**config.mk**
```make
export PLATFORM = asap7
export DESIGN_NAME = instr_fetch_unit
export DESIGN_NICKNAME = d
export VERILOG_FILES = /design/src/rtl/rv_fetch_pkg.sv /design/src/rtl/instr_fetch_unit_fifo.sv /design/src/rtl/instr_fetch_unit.sv
export SDC_FILE = /design/constraint.sdc
export NUM_CORES = 1
export LEC_CHECK = 0
export ABC_AREA = 1
export BUFFER_PORTS_ARGS = -buffer_cell BUFx2_ASAP7_75t_R
export CORE_MARGIN = 1
export CORE_UTILIZATION = 45
export CORNER = BC
export DETAILED_ROUTE_END_ITERATION = 10
export GPL_TIMING_DRIVEN = 0
export MAX_ROUTING_LAYER = M5
export PLACE_DENSITY = 0.67
export SETUP_SLACK_MARGIN = 40.0
export SLEW_MARGIN = 10
export SYNTH_ARGS = -nofsm -noshare
export SYNTH_HDL_FRONTEND = slang
export SYNTH_SLANG_ARGS = --single-unit
```
**constraint.sdc**
```tcl
# times in ps, capacitances in fF
create_clock -name clk -period 470 [get_ports clk]
set_input_delay 141 -clock clk [delete_from_list [all_inputs] [get_ports clk]]
set_output_delay 141 -clock clk [all_outputs]
set_load 1 [all_outputs]
```
**src/rtl/rv_fetch_pkg.sv**
```systemverilog
// Shared types and constants for the instruction fetch unit.
//
// Contents:
//   DEF_XLEN      default address/data width
//   INSTR_W       instruction word width
//   PC_INC        sequential PC increment
//   DEF_RESET_PC  default PC driven while in reset
//   fetch_entry_t {pc, instr} pair buffered between memory and decode
//   cnt_w()       width of an occupancy counter able to hold 0..depth
package rv_fetch_pkg;

  localparam int                    DEF_XLEN     = 32;
  localparam int                    INSTR_W      = 32;
  localparam int unsigned           PC_INC       = 4;
  localparam logic [DEF_XLEN-1:0]   DEF_RESET_PC = '0;

  typedef struct packed {
    logic [DEF_XLEN-1:0] pc;
    logic [INSTR_W-1:0]  instr;
  } fetch_entry_t;

  // A counter for a power-of-two depth must also represent "full".
  function automatic int cnt_w(input int depth);
    return $clog2(depth) + 1;
  endfunction

endpackage

```
**src/rtl/instr_fetch_unit_fifo.sv**
```systemverilog
// fetch_fifo: small synchronous FIFO with a registered head.
//
// The head word is held in its own register so the consumer sees a flop
// output rather than a read-mux of the storage array. A push into an empty
// FIFO (or into one being emptied by a same-cycle pop) lands directly in the
// head register, so data is visible the cycle after it is pushed.
//
// Ports:
//   clk        clock
//   rst        synchronous active-low reset
//   flush      discard all contents (dominates push/pop)
//   push       write push_data (ignored when full unless popping)
//   push_data  word to write
//   pop        remove the head (ignored when empty)
//   count      current occupancy, 0..DEPTH
//   head       oldest entry; all zeros when empty
module fetch_fifo
  import rv_fetch_pkg::*;
#(
  parameter int W     = $bits(fetch_entry_t),
  parameter int DEPTH = 2
) (
  input  logic                     clk,
  input  logic                     rst,
  input  logic                     flush,
  input  logic                     push,
  input  logic [W-1:0]             push_data,
  input  logic                     pop,
  output logic [$clog2(DEPTH):0]   count,
  output logic [W-1:0]             head
);

  localparam int              AW      = $clog2(DEPTH);
  localparam logic [AW:0]     DEPTH_C = (AW+1)'(DEPTH);

  logic [W-1:0]  mem_q [DEPTH];
  logic [W-1:0]  mem_d [DEPTH];
  logic [AW-1:0] wr_ptr_q, wr_ptr_d;
  logic [AW-1:0] rd_ptr_q, rd_ptr_d;
  logic [AW-1:0] rd_next;
  logic [AW:0]   count_q, count_d;
  logic [W-1:0]  head_q, head_d;
  logic          push_ok, pop_ok;

  always_comb begin
    pop_ok   = pop && (count_q != '0);
    push_ok  = push && ((count_q < DEPTH_C) || pop_ok);
    rd_next  = rd_ptr_q + AW'(1);
    mem_d    = mem_q;
    wr_ptr_d = wr_ptr_q;
    rd_ptr_d = rd_ptr_q;
    count_d  = count_q;
    head_d   = head_q;
    if (flush) begin
      wr_ptr_d = '0;
      rd_ptr_d = '0;
      count_d  = '0;
      head_d   = '0;
    end else begin
      if (push_ok) begin
        mem_d[wr_ptr_q] = push_data;
        wr_ptr_d        = wr_ptr_q + AW'(1);
      end
      if (pop_ok) begin
        rd_ptr_d = rd_next;
      end
      count_d = count_q + (AW+1)'(push_ok) - (AW+1)'(pop_ok);
      // The new head is the pushed word when it becomes the only entry,
      // otherwise the entry behind the popped one.
      if (count_d == '0) begin
        head_d = '0;
      end else if (push_ok && ((count_q == '0) ||
                               (pop_ok && (count_q == (AW+1)'(1))))) begin
        head_d = push_data;
      end else if (pop_ok) begin
        head_d = mem_q[rd_next];
      end
    end
  end

  always_ff @(posedge clk) begin
    if (!rst) begin
      wr_ptr_q <= '0;
      rd_ptr_q <= '0;
      count_q  <= '0;
      head_q   <= '0;
    end else begin
      wr_ptr_q <= wr_ptr_d;
      rd_ptr_q <= rd_ptr_d;
      count_q  <= count_d;
      head_q   <= head_d;
    end
  end

  // Storage needs no reset: nothing reads it unless count says it is valid.
  always_ff @(posedge clk) begin
    mem_q <= mem_d;
  end

  assign count = count_q;
  assign head  = head_q;

endmodule

```
**src/rtl/instr_fetch_unit.sv**
```systemverilog
// instr_fetch_unit: fetch stage wrapped around the PC register.
//
// Issues in-order instruction-memory requests at PC, tags each returning
// word with its PC, buffers {pc, instr} in a small FIFO and presents it to
// decode. A redirect flushes the buffer and discards every response that was
// already in flight.
//
// Handshakes (both request and decode sides): a transfer happens on a rising
// edge where valid && ready are both 1. valid never depends on ready; the
// presenting side holds its payload stable while valid && !ready.
//
// Optional build macro: FETCH_MISALIGN_CHECK_EN adds output if_misalign.
// A redirect to a target with nonzero low two bits then sets it (sticky
// until reset) and halts fetch with PC_Next parked on the bad target.
//
// Ports:
//   clk, rst         clock, synchronous active-low reset
//   PC / PC_Next     current PC in, next PC out (to the PC register)
//   redirect_valid   redirect request; redirect_pc is the target
//   imem_req_*       request channel; address is PC
//   imem_rsp_*       in-order responses, latency >= 1 cycle
//   if_valid/ready   decode handshake; if_pc/if_instr are the payload
//   if_misalign      (macro only) sticky misaligned-redirect flag
module instr_fetch_unit
  import rv_fetch_pkg::*;
#(
  parameter int              XLEN       = DEF_XLEN,
  parameter logic [XLEN-1:0] RESET_PC   = DEF_RESET_PC,
  parameter int              FIFO_DEPTH = 2
) (
  input  logic               clk,
  input  logic               rst,
  input  logic [XLEN-1:0]    PC,
  output logic [XLEN-1:0]    PC_Next,
  input  logic               redirect_valid,
  input  logic [XLEN-1:0]    redirect_pc,
  output logic               imem_req_valid,
  input  logic               imem_req_ready,
  output logic [XLEN-1:0]    imem_req_addr,
  input  logic               imem_rsp_valid,
  input  logic [INSTR_W-1:0] imem_rsp_data,
  output logic               if_valid,
  input  logic               if_ready,
  output logic [XLEN-1:0]    if_pc,
  output logic [INSTR_W-1:0] if_instr
`ifdef FETCH_MISALIGN_CHECK_EN
  ,
  output logic               if_misalign
`endif
);

  localparam int            CW      = cnt_w(FIFO_DEPTH);
  localparam logic [CW:0]   DEPTH_C = (CW+1)'(FIFO_DEPTH);

  logic [CW-1:0]  outstanding_q, outstanding_d;
  logic [CW-1:0]  drop_cnt_q, drop_cnt_d;
  logic [CW-1:0]  fifo_count, pcq_count;
  logic [CW:0]    credit_used;
  logic [XLEN-1:0] pcq_head;
  fetch_entry_t   rsp_entry, if_head;
  logic           can_req, req_fire, rsp_ok, rsp_keep, halt;

  // Every buffered entry and every in-flight request (stale ones included)
  // holds a credit, so the instruction FIFO can never overflow.
  assign credit_used = {1'b0, outstanding_q} + {1'b0, fifo_count};

  always_comb begin
    can_req        = rst && !redirect_valid && !halt && (credit_used < DEPTH_C);
    imem_req_valid = can_req;
    imem_req_addr  = PC;
    req_fire       = can_req && imem_req_ready;
    // A response with nothing outstanding cannot be ours; ignore it.
    rsp_ok         = imem_rsp_valid && (outstanding_q != '0);
    rsp_keep       = rsp_ok && !redirect_valid && (drop_cnt_q == '0) &&
                     (pcq_count != '0);
    outstanding_d  = outstanding_q + CW'(req_fire) - CW'(rsp_ok);

    drop_cnt_d = drop_cnt_q;
    if (redirect_valid) begin
      // No request issues this cycle, so whatever is still outstanding after
      // this edge belongs to the old path and must be discarded.
      drop_cnt_d = outstanding_q - CW'(rsp_ok);
    end else if (rsp_ok && (drop_cnt_q != '0)) begin
      drop_cnt_d = drop_cnt_q - CW'(1);
    end

    if (!rst) begin
      PC_Next = RESET_PC;
    end else if (halt) begin
      PC_Next = PC;
    end else if (redirect_valid) begin
      PC_Next = redirect_pc;
    end else if (req_fire) begin
      PC_Next = PC + XLEN'(PC_INC);
    end else begin
      PC_Next = PC;
    end
  end

  always_ff @(posedge clk) begin
    if (!rst) begin
      outstanding_q <= '0;
      drop_cnt_q    <= '0;
    end else begin
      outstanding_q <= outstanding_d;
      drop_cnt_q    <= drop_cnt_d;
    end
  end

`ifdef FETCH_MISALIGN_CHECK_EN
  logic misalign_q, misalign_d;

  always_comb begin
    misalign_d = misalign_q || (redirect_valid && (redirect_pc[1:0] != 2'b00));
  end

  always_ff @(posedge clk) begin
    if (!rst) begin
      misalign_q <= 1'b0;
    end else begin
      misalign_q <= misalign_d;
    end
  end

  assign halt        = misalign_q;
  assign if_misalign = misalign_q;
`else
  assign halt = 1'b0;
`endif

  // PCs of live requests in issue order; its head tags the next response.
  fetch_fifo #(
    .W     (XLEN),
    .DEPTH (FIFO_DEPTH)
  ) u_pc_queue (
    .clk       (clk),
    .rst       (rst),
    .flush     (redirect_valid),
    .push      (req_fire),
    .push_data (PC),
    .pop       (rsp_keep),
    .count     (pcq_count),
    .head      (pcq_head)
  );

  assign rsp_entry = '{pc: pcq_head, instr: imem_rsp_data};

  fetch_fifo #(
    .W     ($bits(fetch_entry_t)),
    .DEPTH (FIFO_DEPTH)
  ) u_instr_fifo (
    .clk       (clk),
    .rst       (rst),
    .flush     (redirect_valid),
    .push      (rsp_keep),
    .push_data (rsp_entry),
    .pop       (if_valid && if_ready),
    .count     (fifo_count),
    .head      (if_head)
  );

  assign if_valid = (fifo_count != '0);
  assign if_pc    = if_head.pc;
  assign if_instr = if_head.instr;

endmodule

```
==> results of run 1 <==
area by class of cell:
type / instances / area [µm²] / area share, %
Clock buffer: 23 / 5.61 / 1.96
Inverter: 219 / 9.84 / 3.44
Tap cell: 174 / 5.07 / 1.78
Sequential cell: 300 / 87.5 / 30.6
Timing Repair Buffer: 256 / 20.4 / 7.14
Multi-Input combinational cell: 1373 / 143 / 50.2
Clock inverter: 4 / 0.394 / 0.138
Buffer: 173 / 13.5 / 4.73
logic make-up after synthesis:
kind of cell / share of synthesized area (%)
and+or+nand+nor: 25.3
AOI/OAI and AO/OA: 29.6
buffers and inverters: 9.05
DFF: 34.9
xor gates and xnor gates: 1.09
worst max-delay path, cell delays in order:
cell,delay (ps)
BUFx12f,10
INVx5,5
NAND2x2,10
NOR3x2,13
NAND2x2,17
BUFx6f,20
NOR2x2,13
NAND2x1,11
XOR2x2,26
AOI21x1,7
BUFx3,15
worst max-delay path by stage:
| stage | end | slack, ps | cells past startpoint |
|---|---|---|---|
| final | PC_Next[13] | 38 | 11 |
| after global routing | PC_Next[28] | 31 | 12 |
| after CTS | PC_Next[13] | 38 | 11 |
| after detailed placement | PC_Next[19] | -11 | 10 |
| after global placement | PC_Next[19] | -11 | 10 |
| after floorplan | PC_Next[13] | 33 | 10 |
Yosys cell counts, drive strengths merged (11+ instances only):
cell type / n / area share (%)
INV: 219 / 3.9
DFFHQN: 300 / 35
BUF: 173 / 5.2
AOI21: 64 / 3.0
OA21: 159 / 6.5
AND3: 11 / 0.38
AND2: 109 / 3.8
AOI211: 64 / 4.5
NAND2: 309 / 11
OAI21: 249 / 12
XOR2: 17 / 1.1
NAND3: 14 / 0.90
NOR2: 253 / 8.8
AO21: 109 / 3.8
state kept, by name, summed over array words and instances, names as in the netlist:
register,cells
u_pc_queue.count,2
u_pc_queue.head,32
u_pc_queue.wr_ptr_q,1
outstanding_q,2
u_pc_queue.mem_q,64
u_pc_queue.rd_ptr_q,1
u_instr_fifo.rd_ptr_q,1
u_instr_fifo.head,64
u_instr_fifo.wr_ptr_q,1
drop_cnt_q,2
u_instr_fifo.mem_q,128
u_instr_fifo.count,2
layer usage:
layer / GRT usage [%] / routed length (µm)
M6: - / 0
M7: - / 0
M4: 1.97 / 442
M2: 24.7 / 2260
M5: 1.56 / 111
M3: 22.2 / 2830
per-stage QoR:
step | instances | hold slack, ps | setup WS (ps) | power, W
after floorplan | 2065 | 41.3 | 32.5 | 0.00135
after global placement | 2467 | 42.1 | -11.1 | 0.00141
after detailed placement | 2467 | 42.3 | -11.0 | 0.00142
after CTS | 2518 | 42.6 | 38.4 | 0.00209
after global routing | 2522 | 43.3 | 31.3 | 0.00213
final | 2522 | 42.4 | 37.5 | 0.00208
where the power goes:
| group | switching [W] | internal, W |
|---|---|---|
| clock network | 0.000342 | 0.000336 |
| registers | 0.0000330 | 0.00105 |
| logic | 0.000161 | 0.000159 |
| total | 0.000536 | 0.00154 |
what timing repair did:
action                                  in CTS  in global routing
endpoints found under the hold margin        0                  0
gates resized for setup                     82                 26
setup buffers                               24                  4
pin swaps                                   49                 16
endpoints found under the setup margin      30                 25
==> key figures, run 1 <==
Floorplanning
  • Die height: 25.6 µm
  • Site Rows: 87
  • Die area: 655 µm²
  • Die width: 25.6 µm
  • Initial Util: 45.3%
  • # IOs: 232
  • Core Box Area: 553 µm²

Route
  • ANT nets after route: 0
  • Vias: 17600
  • Routed wire per std cell: 2.24 µm
  • DRT iter0 DRCs: 328
  • Final WL: 5.65 mm
  • DRC errors left: 0
  • Pre-antenna DRT Iters: 4
  • Vias per inst: 6.97

Job
  • Total of max-cap violations: 0

Worst hold path
  • Worst Hold End: u_pc_queue.mem_q[29]
  • Hold Path Class: register to register
  • Hold depth: 2
  • Min-delay src: u_pc_queue.mem_q[29]

Yosys
  • Synth Area per Inst: 0.121 µm²
  • Post-Synthesis Cells: 2065
  • Flip-flop and latch count after synthesis: 300
  • Async SR Flop Fraction: 0%
  • Seq/Total Area, Yosys: 34.9%
  • Main synth FF type: DFFHQNx1
  • Cell Area, Synth: 251 µm²
  • Distinct cells, synth: 26
  • Syn_nets: 2167
  • Yosys warns: 1

CTS
  • Htree depth: 1
  • Worst-path clk slew: 14 ps
  • Clock Path Buffers: 3
  • CTS tree: done
  • CTS sink count: 300
  • Root buffer cell: BUFx8
  • Worst skew pair latency: 69 ps
  • Hold_buf cts: 0
  • Total CTS buffers: 17

STA
  • Finish-stage setup viols: 0
  • Worst slew pin tran: 102 ps
  • Slew Limit Fails: 0
  • RSZ-0062 raised after global routing: true
  • Skew final: 8.60 ps
  • Post-route minimum period: 432 ps
  • Final worst path period share: 92.0%
  • Relative slew margins: 68.2%
  • Max Fclk: 2.31 GHz
  • Post-Route Setup TNS: 0 ps
  • Final hold violations: 0

Critical path
  • CP Data Required Time: 329 ps
  • RR Startpoint: outstanding_q[1]
  • Reg2reg end: u_instr_fifo.head[3]
  • Crit Path Class: input port to primary output
  • Setup crit end kind: primary output
  • Critical path origin: redirect_valid
  • Critical path peak fanout: 8
  • CP Launch Type: input port
  • Crit path DAT: 291 ps
  • R2R cell count: 12
  • R2R Setup Slk: 186 ps

Placement
  • Final HPWL DP: 4.36 mm
  • GPL Wtd Cong: 0.637
  • Cell Area, Placed: 273 µm²
  • PortBufs: 228

Power
  • Static leakage: 185 nW
  • Maximum VDD drop: 2890 µV
  • PwrDens: 7280 nW/µm²

Layout
  • Layout cell share with drive strength beyond 1: 34.5%
  • N_diodes: 0
  • Fill count: 2865
  • Post-Layout Inst Area: 286 µm²
  • Nets: 2442
  • Leading cell type in the layout, fill and taps excluded: BUFx2
  • Most frequent cells in the layout: BUFx2 (358), DFFHQNx1 (300), NAND2x1 (276), OAI21x1 (249), NOR2x1 (237)
  • Layout Utilization: 51.7%
  • Layout area overhead: 14.1%

Global route
  • Via count of the first global-routing pass: 16800
  • Largest net degree at the start of global routing: 24
  • Gr ovfl total: 0
  • Global-route wire length before repair: 8.82 mm
  • Total track usage: 13.6%

Outcome
  • Status: completed
Note: power is estimated with default switching activity, not from simulation.
==> run 2: changes to the inputs <==
--- a/config.mk
+++ b/config.mk
@@ -7,13 +7,15 @@
 export LEC_CHECK = 0
 export ABC_AREA = 1
 export BUFFER_PORTS_ARGS = -buffer_cell BUFx2_ASAP7_75t_R
+export CELL_PAD_IN_SITES_DETAIL_PLACEMENT = 0
+export CELL_PAD_IN_SITES_GLOBAL_PLACEMENT = 1
 export CORE_MARGIN = 1
 export CORE_UTILIZATION = 45
 export CORNER = BC
 export DETAILED_ROUTE_END_ITERATION = 10
 export GPL_TIMING_DRIVEN = 0
 export MAX_ROUTING_LAYER = M5
-export PLACE_DENSITY = 0.67
+export PLACE_DENSITY = 0.81
 export SETUP_SLACK_MARGIN = 40.0
 export SLEW_MARGIN = 10
 export SYNTH_ARGS = -nofsm -noshare
==> run 2 against run 1 <==
Effect of this change: final cell count up 0.44%; non-clock buffer count up 6; via count up 0.13%; critical path depth unchanged; sequential share of layout area down 0.31 points; worst hold slack better by 0.25 ps; global-route usage up 0.086 points; combinational power about the same; total power up 7.1%; clock skew down 0.10 ps; die area unchanged; register-to-register slack worse by 6 ps; highest routed layer unchanged.
==> key figures, run 2 (same netlist as run 1, synthesis figures left out) <==
Layout
  • N_diodes: 0
  • Leading cell type in the layout, fill and taps excluded: BUFx2
  • Most frequent cells in the layout: BUFx2 (344), DFFHQNx1 (300), NAND2x1 (280), OAI21x1 (249), NOR2x1 (239)
  • Fin cells: 2533
  • Layout cell share with drive strength beyond 1: 34.3%
  • Largest Register: u_instr_fifo.mem_q
  • Nets: 2449
  • Layout area overhead: 15.2%
  • Post-Layout Inst Area: 289 µm²
  • Max reg flops: 128

STA
  • Worst slew pin tran: 91.2 ps
  • Max Fclk: 2.27 GHz
  • Relative slew margins: 71.5%
  • Finish-stage setup viols: 0
  • Skew final: 8.49 ps
  • Final hold violations: 0
  • Slew Limit Fails: 0
  • RSZ-0062 raised after global routing: true
  • Final worst path period share: 93.9%
  • Post-route minimum period: 441 ps

Critical path
  • Top delay family on crit path: buffers and inverters
  • Reg2reg end: u_pc_queue.head[27]
  • CP Launch Type: input port
  • CP Data Required Time: 329 ps
  • Crit path largest cell delay: 22 ps
  • WP buf/inv: 6
  • Most frequent CP cell: BUFx6f
  • Crit Path Class: input port to primary output
  • R2R Setup Slk: 180 ps
  • R2R cell count: 12
  • Setup crit end kind: primary output
  • Crit path DAT: 300 ps
  • Slowest stage cell, crit path: XOR2x2
  • Critical path peak fanout: 7
  • RR Startpoint: u_instr_fifo.count[1]
  • CP Cell Sequence: BUFx12f, INVx5, NAND2x2, NOR3x2, NAND2x2, BUFx6f, BUFx6f, BUFx6f, XOR2x2, OA21x2, BUFx3

Route
  • Max layer used: M5
  • DRT iter0 DRCs: 206
  • DRC errors left: 0
  • Vias: 17600
  • M4 routed WL: 426 µm
  • Final WL: 5.73 mm
  • ANT nets after route: 0
  • Routed wire per std cell: 2.26 µm
  • Pre-antenna DRT Iters: 4
  • M2 WL: 2.31 mm
  • Vias per inst: 6.95
  • Wire length on M3: 2.87 mm

CTS
  • Worst skew pair latency: 70 ps
  • Total CTS buffers: 18
  • Worst-path clk slew: 14 ps
  • CTS tree: done
  • CTS sink count: 300
  • Root buffer cell: BUFx8
  • Htree depth: 1
  • Clock Path Buffers: 3

Floorplanning
  • Core Box Area: 553 µm²
  • Die area: 655 µm²
  • Initial Util: 45.3%
  • # IOs: 232
  • Die height: 25.6 µm
  • Site Rows: 87
  • Die width: 25.6 µm

Placement
  • Final HPWL DP: 4.42 mm
  • GPL Wtd Cong: 0.641
  • Placed Instances: 2467
  • PortBufs: 228
  • Cell Area, Placed: 273 µm²

Global route
  • Largest net degree at the start of global routing: 25
  • Via count of the first global-routing pass: 16800
  • Gr ovfl total: 0
  • Global-route wire length before repair: 8.82 mm
  • Total track usage: 13.7%

Worst hold path
  • Min-delay src: u_pc_queue.head[31]
  • Worst Hold End: u_instr_fifo.head[63]
  • Hold depth: 3
  • Hold Path Class: register to register

Power
  • Static leakage: 189 nW
  • PwrDens: 7720 nW/µm²
  • Maximum VDD drop: 3670 µV
  • Tot Pwr: 0.00223 W

Outcome
  • Status: completed

Job
  • Total of max-cap violations: 0
[run 2: through the flow]
| stage | hold slack, ps | TNS, ps | worst slack, ps | util [%] |
|---|---|---|---|---|
| floorplan | 41.3 | 0 | 32.5 | - |
| global placement | 42.1 | -76.1 | -14.2 | 49.3 |
| detailed placement | 42.2 | -75.1 | -14.5 | 49.3 |
| CTS | 42.2 | 0 | 30.2 | 52.1 |
| global route | 42.6 | 0 | 22.3 | 52.2 |
| finish | 42.7 | 0 | 28.6 | 52.2 |
[run 2: area by class of cell]
type / instances / area (µm²)
Clock buffer: 27 / 7.46
Buffer: 173 / 13.8
Timing Repair Buffer: 262 / 21.3
Clock inverter: 5 / 0.948
Fill cell: 2841 / 264
Tap cell: 174 / 5.07
Inverter: 219 / 9.83
Sequential cell: 300 / 87.5
Multi-Input combinational cell: 1373 / 143
[run 2: tightest hold or removal path, stage by stage (launching register included)]
cell      delay, ps
DFFHQNx1         40
OAI21x1           7
NOR2x1            6
NOR2x1            6
[run 2: worst max path at each step]
stage	from	endpoint	slack, ps	cells after the start
3_3_place_gp	PC[3]	PC_Next[15]	-14	10
6_report	redirect_valid	PC_Next[2]	29	11
3_5_place_dp	PC[3]	PC_Next[19]	-14	10
4_1_cts	redirect_valid	PC_Next[19]	30	12
2_1_floorplan	redirect_valid	PC_Next[13]	33	10
5_1_grt	redirect_valid	PC_Next[19]	22	12
[run 2: repair_timing]
action | CTS | global route
hold buffers | 0 | 0
endpoints found under the hold margin | 0 | 0
setup buffers | 31 | 3
resized for setup | 85 | 25
setup endpoints to repair | 30 | 30
pin swaps | 45 | 21
[run 2: power breakdown]
| part | internal [W] | switching, W | leakage, nW | total, W |
|---|---|---|---|---|
| Clock | 0.000455 | 0.000368 | 7.87 | 0.000823 |
| Sequential | 0.00105 | 0.0000331 | 43.2 | 0.00108 |
| Combinational | 0.000161 | 0.000161 | 138 | 0.000322 |
[run 2: metal layers]
| metal | vias up | global-route usage (%) |
|---|---|---|
| M7 | - | - |
| M6 | 0 | - |
| M5 | 0 | 1.76 |
| M4 | 133 | 2.14 |
| M3 | 767 | 22.4 |
| M2 | 9579 | 24.4 |
| M1 | 7130 | - |
==> run 3: changes to the inputs <==
==> constraint.sdc (replaced) <==
# times in ps, capacitances in fF
create_clock -name clk -period 470 [get_ports clk]
set_input_delay 94 -clock clk [delete_from_list [all_inputs] [get_ports clk]]
set_output_delay 94 -clock clk [all_outputs]
set_load 1 [all_outputs]
==> run 3 against run 2 <==
Effect of this change: clock skew down 2.0 ps; wire length is essentially flat; clock-buffer cell count is the same; final cell count down 1.4%; largest power group unchanged; fmax is 7.0% higher; register-to-register slack barely moved; sequential power hardly changed; largest cell class unchanged; critical path type unchanged.
==> key figures, run 3 (same netlist as run 1, synthesis figures left out) <==
Outcome
  • Status: completed

CTS
  • Worst skew pair latency: 68 ps
  • Total CTS buffers: 18
  • Post-CTS setup buffers: 0
  • Htree depth: 1
  • Root buffer cell: BUFx8
  • Clock Path Buffers: 3
  • Worst-path clk slew: 14 ps
  • CTS sink count: 300
  • Hold_buf cts: 0
  • CTS tree: done
  • # resized after CTS: 0

Power
  • Psw: 0.000545 W
  • PwrDens: 7710 nW/µm²
  • P_int: 0.00161 W
  • Static leakage: 178 nW
  • Sw Share: 25.3%
  • Clk pwr share: 35.8%
  • Maximum VDD drop: 3040 µV
  • Sequential power share: 50.2%
  • Logic pwr share: 13.9%

Layout
  • Leading cell type in the layout, fill and taps excluded: BUFx2
  • Fill count: 2906
  • Layout cell share with drive strength beyond 1: 31.4%
  • Most frequent cells in the layout: BUFx2 (384), NAND2x1 (305), DFFHQNx1 (300), NOR2x1 (253), OAI21x1 (249)
  • Largest Register: u_instr_fifo.mem_q
  • Reg area: 87.5 µm²
  • Max reg flops: 128
  • N_diodes: 0
  • Nets: 2415
  • Post-Layout Inst Area: 280 µm²
  • Area used by multi-input combinational logic: 140 µm²
  • Layout area overhead: 11.7%

STA
  • Worst hold slack: 42.1 ps
  • Post-Route Setup TNS: 0 ps
  • Relative slew margins: 70.0%
  • Finish-stage setup viols: 0
  • Final worst path period share: 87.8%
  • Worst slew pin tran: 96.0 ps
  • RSZ-0062 raised after global routing: false
  • Slew Limit Fails: 0
  • Post-route minimum period: 413 ps
  • Max Fclk: 2.42 GHz
  • Final hold violations: 0
  • Skew final: 6.50 ps

Job
  • Total of max-cap violations: 0

Global route
  • Total track usage: 13.7%
  • Global-route wire length before repair: 8.82 mm
  • Gr ovfl total: 0
  • Largest net degree at the start of global routing: 25
  • Via count of the first global-routing pass: 16600

Critical path
  • Setup crit end kind: primary output
  • Crit path DAT: 319 ps
  • CP Data Required Time: 376 ps
  • Critical path peak fanout: 10
  • Crit Path Class: input port to primary output
  • CP Launch Type: input port

Floorplanning
  • Die area: 655 µm²
  • Die height: 25.6 µm
  • # IOs: 232
  • Site Rows: 87
  • Die width: 25.6 µm
  • Core Box Area: 553 µm²
  • Initial Util: 45.3%

Route
  • ANT nets after route: 0
  • DRT iter0 DRCs: 241
  • DRC errors left: 0
  • Final WL: 5.74 mm
  • Vias per inst: 7.02
  • Routed wire per std cell: 2.30 µm
  • Pre-antenna DRT Iters: 3
  • Vias: 17500

Worst hold path
  • Hold Path Class: register to register

Placement
  • PortBufs: 228
  • Final HPWL DP: 4.44 mm
  • GPL Wtd Cong: 0.635
  • Cell Area, Placed: 272 µm²
-- run 3: cell count changes in the layout (fill, tap and decap cells not counted), sizes merged --
cell and delta:
BUF -34, CKINVDC -1
-- run 3: per-stage QoR --
step	setup slack, ps	utilization, %	cells	power, W
3_3_place_gp	62.8	49.2	2467	0.00141
5_1_grt	47.8	50.6	2498	0.00221
4_1_cts	60.6	50.6	2498	0.00217
2_1_floorplan	109	-	2065	0.00135
6_report	57.3	50.6	2498	0.00216
3_5_place_dp	60.9	49.2	2467	0.00142
-- run 3: final timing paths --
kind              cells past startpoint  slack [ps]                    end                 from
setup / recovery                     11          57            PC_Next[17]       redirect_valid
hold / removal                        3          42  u_instr_fifo.head[63]  u_pc_queue.head[31]
setup reg to reg                     12         181  u_instr_fifo.head[51]     outstanding_q[1]
hold reg to reg                       3          42  u_instr_fifo.head[63]  u_pc_queue.head[31]
-- run 3: power by group through the flow --
stage / Combinational (W) / Sequential (W) / Clock [W]
CTS: 0.000301 / 0.00109 / 0.000780
global route: 0.000314 / 0.00109 / 0.000807
global placement: 0.000298 / 0.00112 / 0
finish: 0.000300 / 0.00108 / 0.000773
floorplan: 0.000233 / 0.00111 / 0
detailed placement: 0.000300 / 0.00112 / 0
-- run 3: critical path: stages --
cell	delay (ps)
BUFx3	18
INVx3	10
NAND2x2	26
NOR3x2	22
NAND2x2	18
BUFx2	29
NOR2x1	25
NAND2x1	14
XOR2x2	26
AOI21x1	7
BUFx2	17
-- run 3: area by class of cell --
cell class / instances / share of cell area [%]
Tap cell: 174 / 1.81
Clock buffer: 27 / 2.48
Clock inverter: 4 / 0.229
Timing Repair Buffer: 228 / 5.94
Sequential cell: 300 / 31.3
Inverter: 219 / 3.45
Multi-Input combinational cell: 1373 / 50.2
Buffer: 173 / 4.65
-- run 3: routing by layer --
metal / routed length [µm] / track usage, %
M6: 0 / -
M4: 439 / 2.11
M2: 2320 / 24.9
M3: 2860 / 22.3
M5: 116 / 1.61
M7: 0 / -
